===== config.mk =====
export PLATFORM = ihp-sg13g2
export DESIGN_NAME = seven_seg_shift_out
export DESIGN_NICKNAME = d
export VERILOG_FILES = /design/src/rtl/seven_seg_shift_out.sv
export SDC_FILE = /design/constraint.sdc
export NUM_CORES = 1
export LEC_CHECK = 0
export CAP_MARGIN = 10
export CORE_ASPECT_RATIO = 1.4
export CORE_MARGIN = 25
export CORE_UTILIZATION = 60
export CTS_CLUSTER_SIZE = 8
export DETAILED_ROUTE_END_ITERATION = 16
export DONT_BUFFER_PORTS = 1
export PLACE_DENSITY = 0.78
export SYNTH_ARGS = -nofsm -noshare
export SYNTH_HDL_FRONTEND = slang
export SYNTH_SLANG_ARGS = --single-unit

===== constraint.sdc =====
create_clock -name clk -period 1.6 [get_ports clk]
set_input_delay 0.24 -clock clk [delete_from_list [all_inputs] [get_ports clk]]
set_output_delay 0.24 -clock clk [all_outputs]
set_load 0.1 [all_outputs]

===== src/rtl/seven_seg_shift_out.sv =====
// -----------------------------------------------------------------------------
// seven_seg_shift_out
//
// Serialises a 64-bit seven-segment pattern (8 digits x 8 bits, digit 7 in
// bits [63:56]) onto an external shift-register display chain. One frame is
// 64 serial bits, MSB first, followed by a latch pulse on seg_pen. Frames
// are started by a level-sampled request. Holding start high refreshes the
// display continuously, with one idle cycle between frames.
//
// Parameters
//   DIV    : half-period of seg_clk in clk cycles (1..255)
//   INVERT : 1 = shift out ~data (active-low segments), 0 = data unchanged
//
// Ports
//   clk      in   system clock, rising edge
//   rst      in   asynchronous reset, active-low
//   data     in   64-bit segment pattern, sampled only at frame start
//   start    in   frame request, sampled in IDLE
//   busy     out  high while a frame is shifting or latching
//   done     out  one-cycle pulse after the latch completes
//   seg_clk  out  serial shift clock
//   seg_sout out  serial data, data[63] first
//   seg_pen  out  latch enable, high for DIV cycles at frame end
//   seg_clrn out  display chain clear, active-low
//
// Every output comes straight from a flop.
// -----------------------------------------------------------------------------
module seven_seg_shift_out #(
    parameter int unsigned DIV    = 2,
    parameter bit          INVERT = 1'b1
) (
    input  logic        clk,
    input  logic        rst,
    input  logic [63:0] data,
    input  logic        start,
    output logic        busy,
    output logic        done,
    output logic        seg_clk,
    output logic        seg_sout,
    output logic        seg_pen,
    output logic        seg_clrn
);

    typedef enum logic [1:0] {
        ST_IDLE  = 2'd0,
        ST_SHIFT = 2'd1,
        ST_LATCH = 2'd2
    } state_e;

    typedef enum logic {
        PH_LOW  = 1'b0,
        PH_HIGH = 1'b1
    } phase_e;

    // Terminal value of the divider in every phase.
    localparam logic [7:0] DIV_LAST = 8'(DIV - 1);

    // Polarity applied to the captured frame word.
    function automatic logic [63:0] frame_word(input logic [63:0] d);
        return INVERT ? ~d : d;
    endfunction

    state_e      state_q,    state_d;
    phase_e      phase_q,    phase_d;
    logic [63:0] shreg_q,    shreg_d;
    logic [5:0]  bit_cnt_q,  bit_cnt_d;
    logic [7:0]  div_cnt_q,  div_cnt_d;
    logic        busy_q,     busy_d;
    logic        done_q,     done_d;
    logic        seg_clk_q,  seg_clk_d;
    logic        seg_sout_q, seg_sout_d;
    logic        seg_pen_q,  seg_pen_d;
    logic        seg_clrn_q, seg_clrn_d;
    logic [63:0] word_s;

    // Frame word as it would be captured this cycle.
    always_comb begin
        word_s = frame_word(data);
    end

    // Next-state and next-output logic for the IDLE/SHIFT/LATCH sequencer.
    always_comb begin
        state_d    = state_q;
        phase_d    = phase_q;
        shreg_d    = shreg_q;
        bit_cnt_d  = bit_cnt_q;
        div_cnt_d  = div_cnt_q;
        busy_d     = busy_q;
        done_d     = 1'b0;
        seg_clk_d  = seg_clk_q;
        seg_sout_d = seg_sout_q;
        seg_pen_d  = seg_pen_q;
        // Clear is released on the first edge after reset and never re-asserted.
        seg_clrn_d = 1'b1;

        case (state_q)
            ST_IDLE: begin
                busy_d    = 1'b0;
                seg_clk_d = 1'b0;
                seg_pen_d = 1'b0;
                // The seg_clrn_q term ignores start during the first cycle out of reset.
                if (start && seg_clrn_q) begin
                    shreg_d    = word_s;
                    seg_sout_d = word_s[63];
                    bit_cnt_d  = 6'd0;
                    div_cnt_d  = 8'd0;
                    phase_d    = PH_LOW;
                    busy_d     = 1'b1;
                    state_d    = ST_SHIFT;
                end else begin
                    state_d = ST_IDLE;
                end
            end

            ST_SHIFT: begin
                if (div_cnt_q == DIV_LAST) begin
                    div_cnt_d = 8'd0;
                    if (phase_q == PH_LOW) begin
                        // Data has been stable for DIV cycles; raise the shift clock.
                        seg_clk_d = 1'b1;
                        phase_d   = PH_HIGH;
                    end else begin
                        seg_clk_d = 1'b0;
                        phase_d   = PH_LOW;
                        if (bit_cnt_q == 6'd63) begin
                            // Last bit clocked: park data low and open the latch window.
                            seg_sout_d = 1'b0;
                            seg_pen_d  = 1'b1;
                            state_d    = ST_LATCH;
                        end else begin
                            // The next bit appears on the falling edge of seg_clk.
                            shreg_d    = {shreg_q[62:0], 1'b0};
                            seg_sout_d = shreg_q[62];
                            bit_cnt_d  = bit_cnt_q + 6'd1;
                        end
                    end
                end else begin
                    div_cnt_d = div_cnt_q + 8'd1;
                end
            end

            ST_LATCH: begin
                seg_clk_d = 1'b0;
                if (div_cnt_q == DIV_LAST) begin
                    div_cnt_d = 8'd0;
                    seg_pen_d = 1'b0;
                    busy_d    = 1'b0;
                    done_d    = 1'b1;
                    state_d   = ST_IDLE;
                end else begin
                    div_cnt_d = div_cnt_q + 8'd1;
                end
            end

            default: begin
                state_d    = ST_IDLE;
                busy_d     = 1'b0;
                seg_clk_d  = 1'b0;
                seg_sout_d = 1'b0;
                seg_pen_d  = 1'b0;
            end
        endcase
    end

    // State and output registers; reset aborts any frame in progress.
    always_ff @(posedge clk or negedge rst) begin
        if (!rst) begin
            state_q    <= ST_IDLE;
            phase_q    <= PH_LOW;
            shreg_q    <= 64'd0;
            bit_cnt_q  <= 6'd0;
            div_cnt_q  <= 8'd0;
            busy_q     <= 1'b0;
            done_q     <= 1'b0;
            seg_clk_q  <= 1'b0;
            seg_sout_q <= 1'b0;
            seg_pen_q  <= 1'b0;
            seg_clrn_q <= 1'b0;
        end else begin
            state_q    <= state_d;
            phase_q    <= phase_d;
            shreg_q    <= shreg_d;
            bit_cnt_q  <= bit_cnt_d;
            div_cnt_q  <= div_cnt_d;
            busy_q     <= busy_d;
            done_q     <= done_d;
            seg_clk_q  <= seg_clk_d;
            seg_sout_q <= seg_sout_d;
            seg_pen_q  <= seg_pen_d;
            seg_clrn_q <= seg_clrn_d;
        end
    end

    assign busy     = busy_q;
    assign done     = done_q;
    assign seg_clk  = seg_clk_q;
    assign seg_sout = seg_sout_q;
    assign seg_pen  = seg_pen_q;
    assign seg_clrn = seg_clrn_q;

endmodule

* Yosys cells after proc, flatten, opt, wreduce, memory -nomap -nowiden
Cells that the tools add are included.
** Storage, ports and cells
- Register bits :: 86
- Input bits :: 67
- Output and inout port bits :: 6
** Cells by class
- Muxes and demuxes :: 38
- Equal/unequal tests :: 10
- Add/sub/neg operators :: 2
- Reductions and logical operators :: 11
- Bitwise operators :: 3
** Operators with widths (count)
- 63-bit two-way mux :: 4
- 63-bit case mux with 2 select lines :: 1
- 64-bit inverter :: 1
- 6-bit two-way mux :: 4
- 1-bit two-way mux :: 16
- 8-bit two-way mux :: 2
- 8-bit case mux with 2 select lines :: 1
- 2-bit inequality test, second input constant :: 6
- 6-bit case mux with 2 select lines :: 1
- 8-bit by 1-bit adder with 8-bit output, second input constant :: 1
- 8-bit by 1-bit equality test with 1-bit output, second input constant :: 1
- 2-bit two-way mux :: 4
- 4-bit AND reduction :: 2
- 6-bit by 1-bit adder with 6-bit output, second input constant :: 1
- 6-bit equality test, second input constant :: 1
- 1-bit case mux with 3 select lines :: 2
- 2-bit case mux with 3 select lines :: 1
- 5-bit AND reduction :: 1
- 1-bit case mux with 2 select lines :: 2
- 2-bit AND reduction :: 2
- 2-bit nonzero test :: 2
- 3-bit AND reduction :: 1
- 2-bit by 1-bit equality test with 1-bit output, second input constant :: 1
- 2-bit equality test, second input constant :: 1
- 4 further kinds :: 5

* Depth between registers and ports, before layout
- Word-level depth :: 5
- Gate-level depth with buffers :: 9
- Mapped depth without buffers :: 5

* Least setup slack after synthesis
No wires, ideal clock.
- Path type :: flip-flop to flip-flop
- Start point :: register seg_clrn_q, in the netlist seg_clrn
- End point :: register shreg_q[59]
- Data arrival time :: 1.324 ns
- Path buffers :: 3
- Data required time :: 1.478 ns
- Stages on the path, launching flop included :: 8
- Setup slack :: 0.155 ns
- Cells stage by stage :: dfrbpq_1 nand3b_1 nand2b_1 buf_2 a22oi_1 buf_2 buf_4 mux2_1
** Between the ends
- Word-level cells in the longest chain between the ends :: 3
** RTL lines
- start: declaration :: line 73 : logic seg_clrn_q, seg_clrn_d;
- start signal: assignment :: line 190 : seg_clrn_q <= seg_clrn_d;
- 1-bit logical AND :: line 102 : if (start && seg_clrn_q) begin
- 2-bit inequality test (no line)
- 5-bit AND reduction (no line)
- end signal: assignment :: line 182 : shreg_q <= shreg_d;
- end: declaration :: line 65 : logic [63:0] shreg_q, shreg_d;
Every way passes these cells.
A chain may end at the register's enable or synchronous reset.

* Worst setup path in the final report
- Start point :: register state_q[0]
- End point :: register shreg_q[8]
** Between the ends
- Word-level cells in the longest chain between the ends :: 3
** RTL lines
- start: declaration :: line 63 : state_e state_q, state_d;
- start signal: assignment :: line 180 : state_q <= state_d;
- 2-bit by 1-bit equality test with 1-bit output / 2-bit logical NOT (equally long branches) :: line 96 : case (state_q)
- 2-bit inequality test (no line) / 2-bit nonzero test (equally long branches)
- 5-bit AND reduction (no line)
Parallel ways exist; a longest one is shown, timed or not.

==> impl_metrics.yaml <==
outcome:
  status: "complete, but fails checks"
  violations: "fanout limit"
timing:
  slew_headroom_pct: 81.16
  fin_setup_tns_ns: 0
  final_max_slew_viol_count: 0
  finalSetupViolCount: 0
  rsz0062_at_grt: "false"
  max_freq_ghz: 0.6903
  fin_skew_ns: 0.003601
  finalHoldViolCount: 0
  tightest_slew_ns: 0.4724
  timing.final.crit_share_pct: 90.54
  drv_fanout: 1
  fin_crit_ns: 1.449
detailed_routing:
  vias_per_cell: 6.321
  dr_wl_metal4_um: 199
  finalWirelength_um: 12870
  dr.pass1.iters: 4
  vias: 3293
  wl_per_cell_um: 24.70
  drc: 0
  wl_metal3_um: 5323
  dr.first_iter.drc_count: 243
  ant_nets: 0
  wl_metal2_um: 7348
critical_path:
  cp.arrival_ns: 1.66
  cp_slowest_cell: "dfrbpq_1"
  end_kind: "flop"
  slowest_delay_ns: 0.25
  rr_startpoint: "state_q[0]$_DFFE_PN0P_"
  worstPathCellList: "nor2b_2 > nand4_1 > a22oi_1 > buf_8 > buf_1 > buf_1 > nor2_1 > a21oi_1"
  r2r_cells: 8
  cpMostUsedCell: "buf_1"
  startpoint_type: "flop"
  reg2reg_slack_ns: 0.15
  worstReg2RegEnd: "shreg_q[8]$_DFFE_PN0P_"
  crit_fanout: 8
  crit_required_ns: 1.81
  timing.critical_path.from: "state_q[0]$_DFFE_PN0P_"
  worstSetupPathType: "reg -> reg"
  endpoint: "shreg_q[8]$_DFFE_PN0P_"
power_and_ir_drop:
  power.leakage_nw: 294.6
  pwr_density_cell_nw_per_um2: 527.8
  ir_drop_uv: 5148
global_routing:
  busiest_layer: "Metal2"
  track_usage_pct: 6.918
  antenna_found_initial: 0
  use_metal3_pct: 9.809
  grt-ovfl-total: 0
  grt.metal2_usage_pct: 18.90
  grt.metal4_usage_pct: 0.06880
  grt_pass1_wl_um: 20870
  grt_pass1_vias: 3266
  grt_start_max_net_pins: 86
synth:
  yosysTopAreaCell: "dfrbpq_1"
  synth_area_per_cell_um2: 16.18
  yosysMostFrequentCell: "nor2_1"
  ys_seq_area_share_pct: 55.24
  yosysTopAreaCellShare_pct: 55.24
  yosys_most_used_dff: "dfrbpq_1"
  synth.distinct_cells: 28
  syn-cell-area_um2: 7539
  syn_inst: 466
  synthTopCellsByCount: "nor2_1, a21oi_1, dfrbpq_1"
  synth_warnings: 1
  synth_fp_nets: 533
  ys_ff_latch: 85
  ys_top_cells_by_area: "dfrbpq_1, a21oi_1, nor2_1"
cts:
  post-cts-setup-buffers: 0
  clk_latency_ns: 0.34
  cts_root_buf: "buf_4"
  cts.htree.levels: 4
  cts_tree: "built"
  cts_sinks: 85
  clockBufferDepth: 2
  path_clk_slew_ns: 0.04
  cts_buffers: 17
finish:
  antennaDiodeCount: 0
  area_delta_synth_final_pct: 7.316
  layout.nets: 579
  final_cells: 521
  stdcell_area_um2: 8090
  drive_gt1_share_pct: 4.415
  final_util_pct: 66.91
placed_design:
  dp.cells: 491
  place_area_um2: 7601
  port_buffers: 0
  gp_congestion: 0.4953
  place_hpwl_um: 9704
run:
  drv_cap: 0
die:
  tap_cells: 0
  num_io_pins: 73
  rows: 34
  dieArea_um2: 26430
  start_util_pct: 62.35
  die_y_um: 182.6
  core-area_um2: 12090
  die_w_um: 144.7
hold_path:
  hp-class: "in -> async"
kinds of logic after synthesis:
group           after synthesis  share of synthesized area, %
compound gates              150                         18.29
xor+xnor                      1                        0.1925
buf+inv                      38                         5.343
flops                        85                         55.24
mux                           5                         1.203
other cells                   1                       0.09627
simple gates                186                         19.64
layout by cell type, fill, tap and decap left out, drive strengths merged, types with 2 or more instances in the layout:
cell type / instances
inv: 17
nand2: 17
nand3: 6
a21o: 2
mux2: 5
nand3b: 4
nand2b: 4
nor3: 5
o21ai: 18
nor2b: 6
dlygate4sd3: 2
nand4: 5
dfrbpq: 85
nor2: 128
and4: 2
and2: 4
a21oi: 126
buf: 74
or2: 3
a22oi: 3
registers in the layout, summed over array words and instances (netlist names):
| name | count |
|---|---|
| shreg_q | 63 |
| done | 1 |
| div_cnt_q | 8 |
| seg_sout | 1 |
| busy | 1 |
| seg_pen | 1 |
| bit_cnt_q | 6 |
| seg_clk | 1 |
| state_q | 1 |
| seg_clrn | 1 |
| phase_q | 1 |
layout make-up:
class | instances | area, um^2
clock buffer | 17 | 391.9
sequential | 85 | 4164
clock inverter | 11 | 59.88
inverter | 6 | 32.66
multi-input combinational | 342 | 2968
tie | 1 | 7.258
fill | 596 | 4001
timing repair buffer | 59 | 466.3
power by group:
group          switching, W  internal [W]  total (W)
clock              0.000547      0.000775    0.00132
combinational     0.0000391     0.0000373  0.0000765
sequential        0.0000248       0.00285    0.00287
total              0.000610       0.00366    0.00427
worst min path at each step:
stage                                 start  slack, ns                       end
floorplan            shreg_q[0]$_DFFE_PN0P_       0.27    shreg_q[0]$_DFFE_PN0P_
global placement     shreg_q[0]$_DFFE_PN0P_       0.29    shreg_q[0]$_DFFE_PN0P_
detailed placement  shreg_q[22]$_DFFE_PN0P_       0.29   shreg_q[22]$_DFFE_PN0P_
CTS                                     rst       0.03  div_cnt_q[0]$_DFFE_PN0P_
global route                       data[17]       0.01   shreg_q[17]$_DFFE_PN0P_
finish                                  rst       0.01   shreg_q[50]$_DFFE_PN0P_
worst max-delay path, delay by kind of cell (launching register included):
family / cells / cell delay (ns)
flip-flops: 1 / 0.25
AO/OA/AOI/OAI: 2 / 0.24
AND/OR/NAND/NOR: 3 / 0.40
buffers and inverters: 3 / 0.44
metal layers:
| metal | up-vias | share of wire [%] |
|---|---|---|
| Metal5 | - | 0 |
| Metal4 | 0 | 1.5 |
| Metal2 | 1504 | 57 |
| Metal1 | 1749 | - |
| Metal3 | 40 | 41 |
through the flow:
stage,hold WS [ns],power (W),setup slack (ns)
2_1_floorplan,0.2681,0.002950,0.1545
3_3_place_gp,0.2878,0.002962,0.1949
3_5_place_dp,0.2949,0.002968,0.1343
4_1_cts,0.02963,0.004297,0.1138
5_1_grt,0.01053,0.004398,0.002225
6_report,0.01422,0.004270,0.1513
repair_timing:
action	4_1_cts	5_1_grt
endpoints found under the setup margin	0	37
gates resized for setup	0	2
hold endpoints to repair	1	6
hold buffers	1	1
No activity file was read; power rests on OpenSTA's default activity.
